<file path="src/rtl/apb_master.sv">
// APB initiator: single-beat valid/ready commands become APB SETUP/ACCESS transfers.
// Define APB_TIMEOUT_EN to add the RD_WAIT watchdog (abort after TIMEOUT cycles without pvalid).
module apb_master #(
    parameter int ADDR_W  = 32,
    parameter int DATA_W  = 32,
    parameter int TIMEOUT = 16
) (
    input  logic              clk,
    input  logic              rst,
    input  logic              cmd_valid,
    output logic              cmd_ready,
    input  logic              cmd_write,
    input  logic [ADDR_W-1:0] cmd_addr,
    input  logic [DATA_W-1:0] cmd_wdata,
    output logic              rsp_valid,
    output logic [DATA_W-1:0] rsp_rdata,
    output logic              rsp_err,
    output logic              busy,
    output logic              psel,
    output logic              penable,
    output logic              pwrite,
    output logic [ADDR_W-1:0] paddr,
    output logic [DATA_W-1:0] pwdata,
    input  logic              pvalid,
    input  logic [DATA_W-1:0] prdata
);

    typedef enum logic [1:0] {
        IDLE    = 2'd0,
        SETUP   = 2'd1,
        ACCESS  = 2'd2,
        RD_WAIT = 2'd3
    } state_t;

    state_t state, state_nxt;
    logic   accept;
    logic   rd_done;
    logic   rd_abort;

    assign cmd_ready = (state == IDLE);
    assign busy      = ~cmd_ready;
    assign accept    = cmd_valid && cmd_ready;
    // The responder's strobe only means something while we are waiting for it.
    assign rd_done   = (state == RD_WAIT) && pvalid;

`ifdef APB_TIMEOUT_EN
    localparam int CNT_W = (TIMEOUT < 2) ? 1 : $clog2(TIMEOUT + 1);
    localparam logic [CNT_W-1:0] CNT_LAST = CNT_W'(TIMEOUT - 1);

    logic [CNT_W-1:0] to_cnt;

    // Abort fires in the cycle the count would reach TIMEOUT; pvalid in that cycle wins.
    assign rd_abort = (state == RD_WAIT) && !pvalid && (to_cnt == CNT_LAST);

    always_ff @(posedge clk or negedge rst) begin
        if (!rst) begin
            to_cnt  <= '0;
            rsp_err <= 1'b0;
        end else begin
            if (state == ACCESS)
                to_cnt <= '0;
            else if ((state == RD_WAIT) && !pvalid)
                to_cnt <= to_cnt + 1'b1;
            rsp_err <= rd_abort;
        end
    end
`else
    assign rd_abort = 1'b0;
    assign rsp_err  = 1'b0;
`endif

    // NOTE: next_state gets a default before the case so no path leaves it unassigned (no latch).
    always_comb begin
        state_nxt = state;
        case (state)
            IDLE:    if (accept) state_nxt = SETUP;
            SETUP:   state_nxt = ACCESS;
            ACCESS:  state_nxt = pwrite ? IDLE : RD_WAIT;
            RD_WAIT: if (rd_done || rd_abort) state_nxt = IDLE;
            default: state_nxt = IDLE;
        endcase
    end

    // NOTE: all state and registered outputs use non-blocking assignments so every
    // register samples pre-edge values regardless of statement order.
    always_ff @(posedge clk or negedge rst) begin
        if (!rst) begin
            state     <= IDLE;
            psel      <= 1'b0;
            penable   <= 1'b0;
            pwrite    <= 1'b0;
            paddr     <= '0;
            pwdata    <= '0;
            rsp_valid <= 1'b0;
            rsp_rdata <= '0;
        end else begin
            state     <= state_nxt;
            // APB strobes are registered from the next state, so they line up with it.
            psel      <= (state_nxt == SETUP) || (state_nxt == ACCESS);
            penable   <= (state_nxt == ACCESS);
            rsp_valid <= ((state == ACCESS) && pwrite) || rd_done || rd_abort;

            if (accept) begin
                pwrite <= cmd_write;
                paddr  <= cmd_addr;
                pwdata <= cmd_wdata;
            end

            if (rd_done)
                rsp_rdata <= prdata;
            else if (rd_abort)
                rsp_rdata <= '1;
        end
    end

endmodule

</file>
<file path="config.mk">
export PLATFORM = asap7
export DESIGN_NAME = apb_master
export DESIGN_NICKNAME = d
export VERILOG_FILES = /design/src/rtl/apb_master.sv
export SDC_FILE = /design/constraint.sdc
export NUM_CORES = 1
export LEC_CHECK = 0
export BUFFER_PORTS_ARGS = -buffer_cell BUFx2_ASAP7_75t_R
export CAP_MARGIN = 20
export CORE_MARGIN = 1
export CORE_UTILIZATION = 23
export CORNER = BC
export DETAILED_ROUTE_END_ITERATION = 12
export SLEW_MARGIN = 15
export SYNTH_ARGS = -nofsm -noshare
export SYNTH_HDL_FRONTEND = slang
export SYNTH_SLANG_ARGS = --single-unit
</file>
<file path="constraint.sdc">
# times in ps, capacitances in fF
create_clock -name clk -period 214 [get_ports clk]
set_clock_uncertainty 15 [all_clocks]
set_input_delay 0 -clock clk [delete_from_list [all_inputs] [get_ports clk]]
set_output_delay 0 -clock clk [all_outputs]
set_load 0.5 [all_outputs]
</file>
======== After elaboration in Yosys (flattened, before gate mapping) ========
Cells that the tools add are included.
W data, S select, Z words.
storage, ports and cells
  flip-flop bits (word level) ............. 102
  bits of input ports ..................... 101
  output and inout bits ................... 103
  logic and storage cells ................. 25
cells by class
  equal/unequal tests ..................... 5
  multiplexer cells ....................... 5
  bitwise gates (word level) .............. 1
  reductions and logical operators ........ 6
operators by type and width
  operator              count
  $mux W32              1
  $pmux W2 S4           1
  $eq A2 B2 Y1 const B  3
  $mux W2               3
  $eq A2 B1 Y1 const B  2
  $logic_and A1 B1 Y1   3
  $logic_not A2 Y1      1
  $logic_or A1 B1 Y1    2
  $not A1 Y1            1

======== Longest topological paths before layout ========
Gate-level depths: netlist of run 1.
  word-level depth ........................ 6
  depth in mapped cells ................... 5
  depth with buffers taken out ............ 3

======== Worst setup path before layout of run 1 ========
OpenSTA, ideal clock, no wires.
  path type ............................... register to register
  from .................................... register state[1]
  to ...................................... register paddr[0]
  setup time .............................. 14.6 ps
  arrival ................................. 132.3 ps
  data required time ...................... 184.4 ps
  path slack .............................. 52.1 ps
  stages on the path, launching flop included .. 6
  cell sequence ........................... DFFASRHQNx1 AND3x2 BUFx6f BUFx6f AND2x2 AO21x2
between the ends
  cells in the longest elaborated chain, start to end .. 2
ends and longest elaborated chain
  element                   line  source
  start: declaration        35    state_t state, state_nxt;
  start signal: assignment  97    state <= state_nxt;
  $logic_not A2 Y1          40    assign cmd_ready = (state == IDLE);
  $logic_and A1 B1 Y1       42    assign accept = cmd_valid && cmd_ready;
  end signal: assignment    105   paddr <= cmd_addr;
  end: declaration          22    output logic [ADDR_W-1:0] paddr,
Every way passes these cells.
A chain may end at the register's enable or synchronous reset.

======== Worst setup path after layout of run 1 ========
  from .................................... register state[1]
  to ...................................... register rsp_rdata[5]
between the ends
  cells in the longest elaborated chain, start to end .. 2
ends and longest elaborated chain
  element                 line  source
  $eq A2 B2 Y1            44    assign rd_done = (state == RD_WAIT) && pvalid;
  $logic_and A1 B1 Y1     44
  end signal: assignment  110   rsp_rdata <= prdata;
  end: declaration        16    output logic [DATA_W-1:0] rsp_rdata,
Every way passes these cells.

==> impl_metrics.sql, run 1 <==
INSERT INTO impl_metrics (metric_group, metric, value, unit) VALUES
('status', 'outcome', 'finished, violations left', ''),
('status', 'failing_checks', 'hold timing', ''),
('critical_path', 'worst-path-max-fanout', '33', ''),
('cts', 'cts.clk_slew.worst_paths', '24', 'ps'),
('cts', 'cts.htree.levels', '3', ''),
('power', 'power.share.switching', '0.3170', ''),
('sta', 'final-hold-violation-count', '16', ''),
('power', 'power_per_cell_area', '33000', 'nW/µm²'),
('route', 'drc_errors', '0', ''),
('critical_path', 'crit_path_start_kind', 'register', ''),
('route', 'wl_per_cell', '1.665', 'µm'),
('logic_synthesis', 'synth.avg_cell_area', '0.1492', 'µm²'),
('power', 'power.net_switching', '1.230', 'mW'),
('grt', 'first_global_vias', '5489', ''),
('sta', 'relSlewSlack', '0.7671', ''),
('sta', 'layout_setup_ws', '6.130', 'ps'),
('layout', 'flow.area_growth_from_synthesis', '77.93', '%'),
('min_path', 'timing.hold.worst.class', 'primary input to register', ''),
('critical_path', 'crit_arrival', '231', 'ps'),
('route', 'routed_wl', '2099', 'µm'),
('logic_synthesis', 'post_synth_num_cell_types', '20', ''),
('die', 'die-area', '359.1', 'µm²'),
('place', 'count_of_input_and_output_buffers', '202', ''),
('grt', 'grt_pass1_wl', '2856', 'µm'),
('layout', 'fillers', '1296', ''),
('die', 'boundaryPins', '204', ''),
('layout', 'nets', '1233', ''),
('route', 'initialDrtViolationCount', '134', ''),
('logic_synthesis', 'synth_seq_cells', '102', ''),
('cts', 'cts_tree', 'done', ''),
('sta', 'min_period_over_period', '0.9714', ''),
('critical_path', 'criticalPathCategory', 'register to register', ''),
('logic_synthesis', 'seq_area_frac_synth', '0.5852', ''),
('sta', 'finalMaxSlewViolations', '0', ''),
('sta', 'timing.final.crit_period', '207.9', 'ps'),
('place', 'routabilityCongestion', '0.5446', ''),
('logic_synthesis', 'postSynthCellCount', '443', ''),
('layout', 'num_antenna_cells', '0', ''),
('die', 'initial_utilization', '0.2335', ''),
('place', 'place_ws', '28.65', 'ps'),
('route', 'drtPass1Iterations', '3', ''),
('power', 'power.share.sequential', '0.342', ''),
('place', 'hpwl', '1247', 'µm'),
('sta', 'setup_viol', '0', ''),
('cts', 'cts-buffers-inserted', '9', ''),
('cts', 'clk_latency', '50', 'ps'),
('sta', 'rsz_0062_raised_after_global_routing', 'no', ''),
('grt', 'globalRoute.totalOverflow', '0', ''),
('critical_path', 'timing.critical_path.required', '237', 'ps'),
('job', 'drv.max_cap_violation_count', '0', ''),
('sta', 'fin_tns_setup', '0', 'ps'),
('critical_path', 'end_kind', 'register', ''),
('power', 'leakagePower', '60.41', 'nW'),
('sta', 'transition_time_at_the_pin_with_the_least_slew_margin', '74.54', 'ps'),
('cts', 'cts_num_sinks', '102', ''),
('logic_synthesis', 'total_standard_cell_area_after_synthesis', '66.08', 'µm²'),
('layout', 'drive_above_1_share', '0.6746', ''),
('power', 'p_clk_frac', '0.105', ''),
('die', 'die_x', '18.95', 'µm'),
('route', 'final_antenna_net_count', '0', ''),
('cts', 'cts_root_buffer', 'BUFx4', ''),
('power', 'cell_internal_pwr', '2.650', 'mW'),
('die', 'rows', '62', ''),
('die', 'core', '282.9', 'µm²'),
('route', 'via_per_inst', '5.443', ''),
('power', 'vdd.ir_drop.worst', '6.831', 'mV'),
('die', 'die-height', '18.95', 'µm'),
('grt', 'largest_net_degree_at_the_start_of_global_routing', '36', ''),
('route', 'route.vias.total', '6863', ''),
('cts', 'clock_tree.buffer_depth', '2', ''),
('sta', 'hold_slack', '-31.36', 'ps'),
('logic_synthesis', 'synth_warnings', '1', ''),
('sta', 'max_freq', '4.811', 'GHz'),
('grt', 'grt_resource_usage_total', '0.06208', ''),
('power', 'pwr-share-comb', '0.553', '');
routing by layer:
layer	share of wire	vias to the layer above	wire, µm	GRT usage
M1	-	2640	-	-
M7	0	-	0	0
M4	0.14	78	290	0.03019
M3	0.46	530	974	0.1078
M6	0	0	0	0
M5	0.031	0	65	0.01810
M2	0.37	3615	769	0.1517
cells by family after synthesis:
kind of cell	count (synthesis)	share of synthesized area
other	2	0.001324
AND/OR/NAND/NOR	105	0.1492
flip-flops	102	0.5852
AO/OA/AOI/OAI	101	0.1503
buffers and inverters	133	0.1141
synthesized netlist by cell type:
| library cell | n | area, µm² |
|---|---|---|
| OR2x2 | 1 | 0.08748 |
| AO21x1 | 26 | 2.274 |
| BUFx2 | 12 | 0.8748 |
| INVx2 | 1 | 0.05832 |
| OA21x2 | 35 | 3.572 |
| AO21x2 | 40 | 4.082 |
| DFFASRHQNx1 | 102 | 38.67 |
| NOR2x1 | 2 | 0.1750 |
| BUFx3 | 5 | 0.4374 |
| AND3x4 | 1 | 0.2041 |
| OR4x1 | 32 | 3.266 |
| TIEHIx1 | 1 | 0.04374 |
| BUFx4f | 3 | 0.3499 |
| AND2x2 | 66 | 5.774 |
| NAND3x1 | 1 | 0.1604 |
| AND3x2 | 1 | 0.1021 |
| NAND2x1 | 1 | 0.08748 |
| INVx1 | 103 | 4.505 |
| TIELOx1 | 1 | 0.04374 |
| BUFx6f | 9 | 1.312 |
stage by stage:
step | cells | hold WS (ps) | util | total power, mW | area, µm²
after CTS | 1046 | -43.68 | 0.3597 | 3.532 | 101.8
after global routing | 1261 | -33.58 | 0.4155 | 4.022 | 117.6
after floorplan | 544 | -31.90 | - | 2.365 | 70.49
after detailed placement | 855 | -2.602 | 0.3088 | 2.878 | 87.38
final | 1261 | -31.36 | 0.4155 | 3.879 | 117.6
after global placement | 855 | -2.924 | 0.3088 | 2.870 | 87.38
power by group through the flow:
stage / registers, mW / clock network [mW] / logic [mW]
floorplan: 1.33 / 0 / 1.03
global placement: 1.34 / 0 / 1.53
finish: 1.33 / 0.407 / 2.15
detailed placement: 1.35 / 0 / 1.53
global route: 1.34 / 0.432 / 2.25
CTS: 1.32 / 0.416 / 1.79
sequential cells by signal, summed over array words and instances (netlist names):
| register | flops |
|---|---|
| rsp_rdata | 32 |
| state | 2 |
| paddr | 32 |
| penable | 1 |
| psel | 1 |
| rsp_valid | 1 |
| pwrite | 1 |
| pwdata | 32 |
critical path, stage by stage (launching register included):
cell and delay, ps:
DFFASRHQNx1 57, BUFx3 27, INVx1 12, AND3x4 36, OA21x2 24, BUFx2 13
path summary, 6_finish.rpt:
check	start	to	slack (ps)	depth (start not counted)
worst min register to register	rsp_rdata[27]	rsp_rdata[27]	36	2
min in group asynchronous	rst	pwdata[16]	14	8
worst min-delay path	prdata[27]	rsp_rdata[27]	-31	3
worst max register to register	state[1]	rsp_rdata[5]	6	5
worst max-delay path	state[1]	rsp_rdata[5]	6	5
max in group asynchronous	rst	rsp_rdata[19]	116	9
layout make-up:
class / count / area [µm²] / area share
multi-input cells: 206 / 19.89 / 0.1691
inverters: 104 / 4.564 / 0.03881
tie cells: 103 / 4.505 / 0.03832
clock inverters: 6 / 0.5395 / 0.004588
clock buffers: 10 / 1.094 / 0.009301
repair buffers: 606 / 44.70 / 0.3802
well taps: 124 / 3.616 / 0.03075
flip-flops and latches: 102 / 38.67 / 0.3289
placed cells by master, fill, tap and decap left out:
master | netlist | routed
AND2x2 | 66 | 66
AND3x4 | 1 | 2
AO21x1 | 26 | 26
AO21x2 | 40 | 40
BUFx2 | 12 | 590
BUFx3 | 5 | 11
BUFx4 | 0 | 9
BUFx6f | 9 | 5
BUFx8 | 0 | 1
DFFASRHQNx1 | 102 | 102
INVx1 | 103 | 103
INVx2 | 1 | 1
INVx3 | 0 | 1
INVx4 | 0 | 3
INVx5 | 0 | 2
NAND2x1 | 1 | 1
NAND3x1 | 1 | 1
NOR2x1 | 2 | 2
OA21x2 | 35 | 35
OR2x2 | 1 | 1
OR4x1 | 32 | 32
TIEHIx1 | 1 | 102
TIELOx1 | 1 | 1
repair_timing:
action | 4_1_cts | 5_1_grt
setup endpoints to repair | 0 | 23
hold buffers | 175 | 213
setup buffers | 0 | 2
gates resized for setup | 0 | 1
hold endpoints to repair | 203 | 60
Note: power is estimated with default switching activity, not from simulation.
==> run 2: changes to the inputs <==
--- a/config.mk
+++ b/config.mk
@@ -5,12 +5,12 @@
 export SDC_FILE = /design/constraint.sdc
 export NUM_CORES = 1
 export LEC_CHECK = 0
-export BUFFER_PORTS_ARGS = -buffer_cell BUFx2_ASAP7_75t_R
 export CAP_MARGIN = 20
 export CORE_MARGIN = 1
 export CORE_UTILIZATION = 23
 export CORNER = BC
 export DETAILED_ROUTE_END_ITERATION = 12
+export DONT_BUFFER_PORTS = 1
 export SLEW_MARGIN = 15
 export SYNTH_ARGS = -nofsm -noshare
 export SYNTH_HDL_FRONTEND = slang
==> run 2 against run 1 <==
The flow still finishes with violations (hold timing). Clock power is 5.9% higher. Setup slack better by 7.4 ps. Cell count is 24% lower. Worst hold slack worse by 10 ps. Highest routed layer unchanged.
==> impl_metrics.sql, run 2 (synthesized netlist as in run 1, its figures left out) <==
INSERT INTO impl_metrics (metric_group, metric, value, unit) VALUES
('place', 'routabilityCongestion', '0.5475', ''),
('layout', 'sequential_cell_area', '38.67', 'µm²'),
('critical_path', 'critical_path.most_common_cell', 'BUFx2', ''),
('die', 'die_x', '18.95', 'µm'),
('grt', 'globalRoute.totalOverflow', '0', ''),
('critical_path', 'end_kind', 'register', ''),
('layout', 'flow.area_growth_from_synthesis', '45.56', '%'),
('route', 'drtPass1Iterations', '4', ''),
('sta', 'timing.final.crit_period', '200.5', 'ps'),
('layout', 'drive_above_1_share', '0.5591', ''),
('sta', 'hold_slack', '-41.80', 'ps'),
('layout', 'final_common_cell', 'BUFx2', ''),
('route', 'route.vias.total', '5593', ''),
('sta', 'rsz_0062_raised_after_global_routing', 'no', ''),
('sta', 'relSlewSlack', '0.4231', ''),
('critical_path', 'crit_arrival', '223', 'ps'),
('critical_path', 'critical_path.cell_chain', 'AND3x2 -> BUFx6f -> AND2x2 -> BUFx2 -> AO21x2 -> BUFx2', ''),
('sta', 'max_freq', '4.988', 'GHz'),
('place', 'post_dp_cell_area', '72.46', 'µm²'),
('die', 'die-area', '359.1', 'µm²'),
('layout', 'reg.largest.list', 'paddr x32, pwdata x32, rsp_rdata x32', ''),
('sta', 'layout_setup_ws', '13.53', 'ps'),
('grt', 'largest_net_degree_at_the_start_of_global_routing', '103', ''),
('die', 'core', '282.9', 'µm²'),
('sta', 'transition_time_at_the_pin_with_the_least_slew_margin', '184.6', 'ps'),
('critical_path', 'r2r_setup_slack', '14', 'ps'),
('layout', 'fillers', '1199', ''),
('layout', 'nets', '933', ''),
('power', 'leakagePower', '47.15', 'nW'),
('status', 'failing_checks', 'hold timing', ''),
('die', 'boundaryPins', '204', ''),
('status', 'outcome', 'finished, violations left', ''),
('cts', 'cts_num_sinks', '102', ''),
('critical_path', 'worst_r2r_src', 'state[0]', ''),
('cts', 'post-cts-setup-buffers', '0', ''),
('min_path', 'worst_hold_path.num_cells', '3', ''),
('cts', 'cts.htree.levels', '3', ''),
('critical_path', 'worst-path-max-fanout', '32', ''),
('sta', 'final-hold-violation-count', '77', ''),
('route', 'drc_errors', '0', ''),
('cts', 'clk_latency', '49', 'ps'),
('critical_path', 'reg2reg_depth', '6', ''),
('layout', 'most-common-layout-cells', '293 x BUFx2, 103 x INVx1, 102 x DFFASRHQNx1, 102 x TIEHIx1, 66 x AND2x2', ''),
('sta', 'min_period_over_period', '0.9368', ''),
('sta', 'finalMaxSlewViolations', '0', ''),
('place', 'count_of_input_and_output_buffers', '0', ''),
('critical_path', 'critical-path-top-delay-family', 'simple AND/OR/NAND/NOR gates', ''),
('cts', 'cts-buffers-inserted', '9', ''),
('die', 'rows', '62', ''),
('min_path', 'timing.hold.worst.start', 'cmd_wdata[11]', ''),
('critical_path', 'critPathBufInv', '3', ''),
('cts', 'cts.clk_slew.worst_paths', '23', 'ps'),
('place', 'place_ws', '26.58', 'ps'),
('power', 'vdd.ir_drop.worst', '8.252', 'mV'),
('route', 'wl_per_cell', '1.886', 'µm'),
('sta', 'setup_viol', '0', ''),
('route', 'routed_wl', '1812', 'µm'),
('layout', 'postLayoutCellArea', '96.18', 'µm²'),
('cts', 'cts_tree', 'done', ''),
('grt', 'first_global_vias', '4407', ''),
('min_path', 'min_delay_worst_endpoint', 'pwdata[11]', ''),
('critical_path', 'timing.critical_path.required', '237', 'ps'),
('sta', 'fin_tns_setup', '0', 'ps'),
('grt', 'grt_resource_usage_total', '0.05436', ''),
('critical_path', 'critical_path.slowest_cell', 'DFFASRHQNx1', ''),
('layout', 'multi_input_area', '19.92', 'µm²'),
('layout', 'num_antenna_cells', '0', ''),
('place', 'hpwl', '1095', 'µm'),
('route', 'via_per_inst', '5.820', ''),
('route', 'final_antenna_net_count', '0', ''),
('grt', 'grt_pass1_wl', '2464', 'µm'),
('job', 'drv.max_cap_violation_count', '0', ''),
('cts', 'cts_root_buffer', 'BUFx4', ''),
('power', 'power_per_cell_area', '34310', 'nW/µm²'),
('die', 'initial_utilization', '0.2335', ''),
('critical_path', 'crit_path_start_kind', 'register', ''),
('route', 'initialDrtViolationCount', '163', ''),
('critical_path', 'worst_r2r_endpoint', 'pwdata[16]', ''),
('die', 'die-height', '18.95', 'µm'),
('min_path', 'timing.hold.worst.class', 'primary input to register', ''),
('cts', 'cts_hold_buf', '134', ''),
('critical_path', 'criticalPathCategory', 'register to register', ''),
('cts', 'clock_tree.buffer_depth', '2', ''),
('critical_path', 'slowest_delay', '49', 'ps');
==> run 2: changes by cell type in the layout (fill, tap and decap cells not counted), sizes merged <==
cell | before | now
INV | 110 | 108
BUF | 616 | 317
CKINVDC | 0 | 1
==> run 2: worst max-delay path by stage <==
stage,from,endpoint,slack (ps),depth (start not counted)
after floorplan,state[1],paddr[0],52,5
after global placement,state[1],rsp_rdata[5],28,4
after detailed placement,state[1],pwdata[13],27,4
after CTS,state[1],pwdata[16],13,5
after global routing,state[1],pwdata[16],6,5
final,state[0],pwdata[16],14,6
==> run 2: metal layers <==
metal	up-vias	part of all wire	wire length [µm]	track usage
M7	-	0	0	0
M1	2039	-	-	-
M6	0	0	0	0
M3	507	0.44	804	0.09196
M2	2953	0.34	613	0.1187
M5	0	0.046	84	0.02048
M4	94	0.17	310	0.04037
==> run 2: layout make-up <==
| class | count | area share |
|---|---|---|
| tie cells | 103 | 0.04684 |
| clock inverters | 5 | 0.007124 |
| inverters | 104 | 0.04745 |
| repair buffers | 306 | 0.2381 |
| clock buffers | 11 | 0.01379 |
| multi-input cells | 206 | 0.2071 |
| well taps | 124 | 0.03759 |
| flip-flops and latches | 102 | 0.4020 |
==> run 2: where the power goes <==
group	leakage [nW]	total (mW)	internal, mW	switching [mW]
combinational	33.8	1.55	0.840	0.706
sequential	11.9	1.32	1.21	0.109
clock	1.44	0.431	0.172	0.259
total	47.1	3.30	2.23	1.07
==> run 2: stage by stage <==
step	std cells	hold slack, ps	util	total power [mW]
global route	961	-46.24	0.3399	3.428
detailed placement	650	-25.11	0.2561	2.468
floorplan	544	-31.90	-	2.365
global placement	650	-26.28	0.2561	2.463
CTS	800	-56.56	0.2985	3.151
finish	961	-41.80	0.3399	3.300
==> run 2: worst reg2reg max path: stages, from the launching register on <==
cell	delay (ps)
DFFASRHQNx1	49
AND3x2	35
BUFx6f	26
AND2x2	27
BUFx2	13
AO21x2	11
BUFx2	13
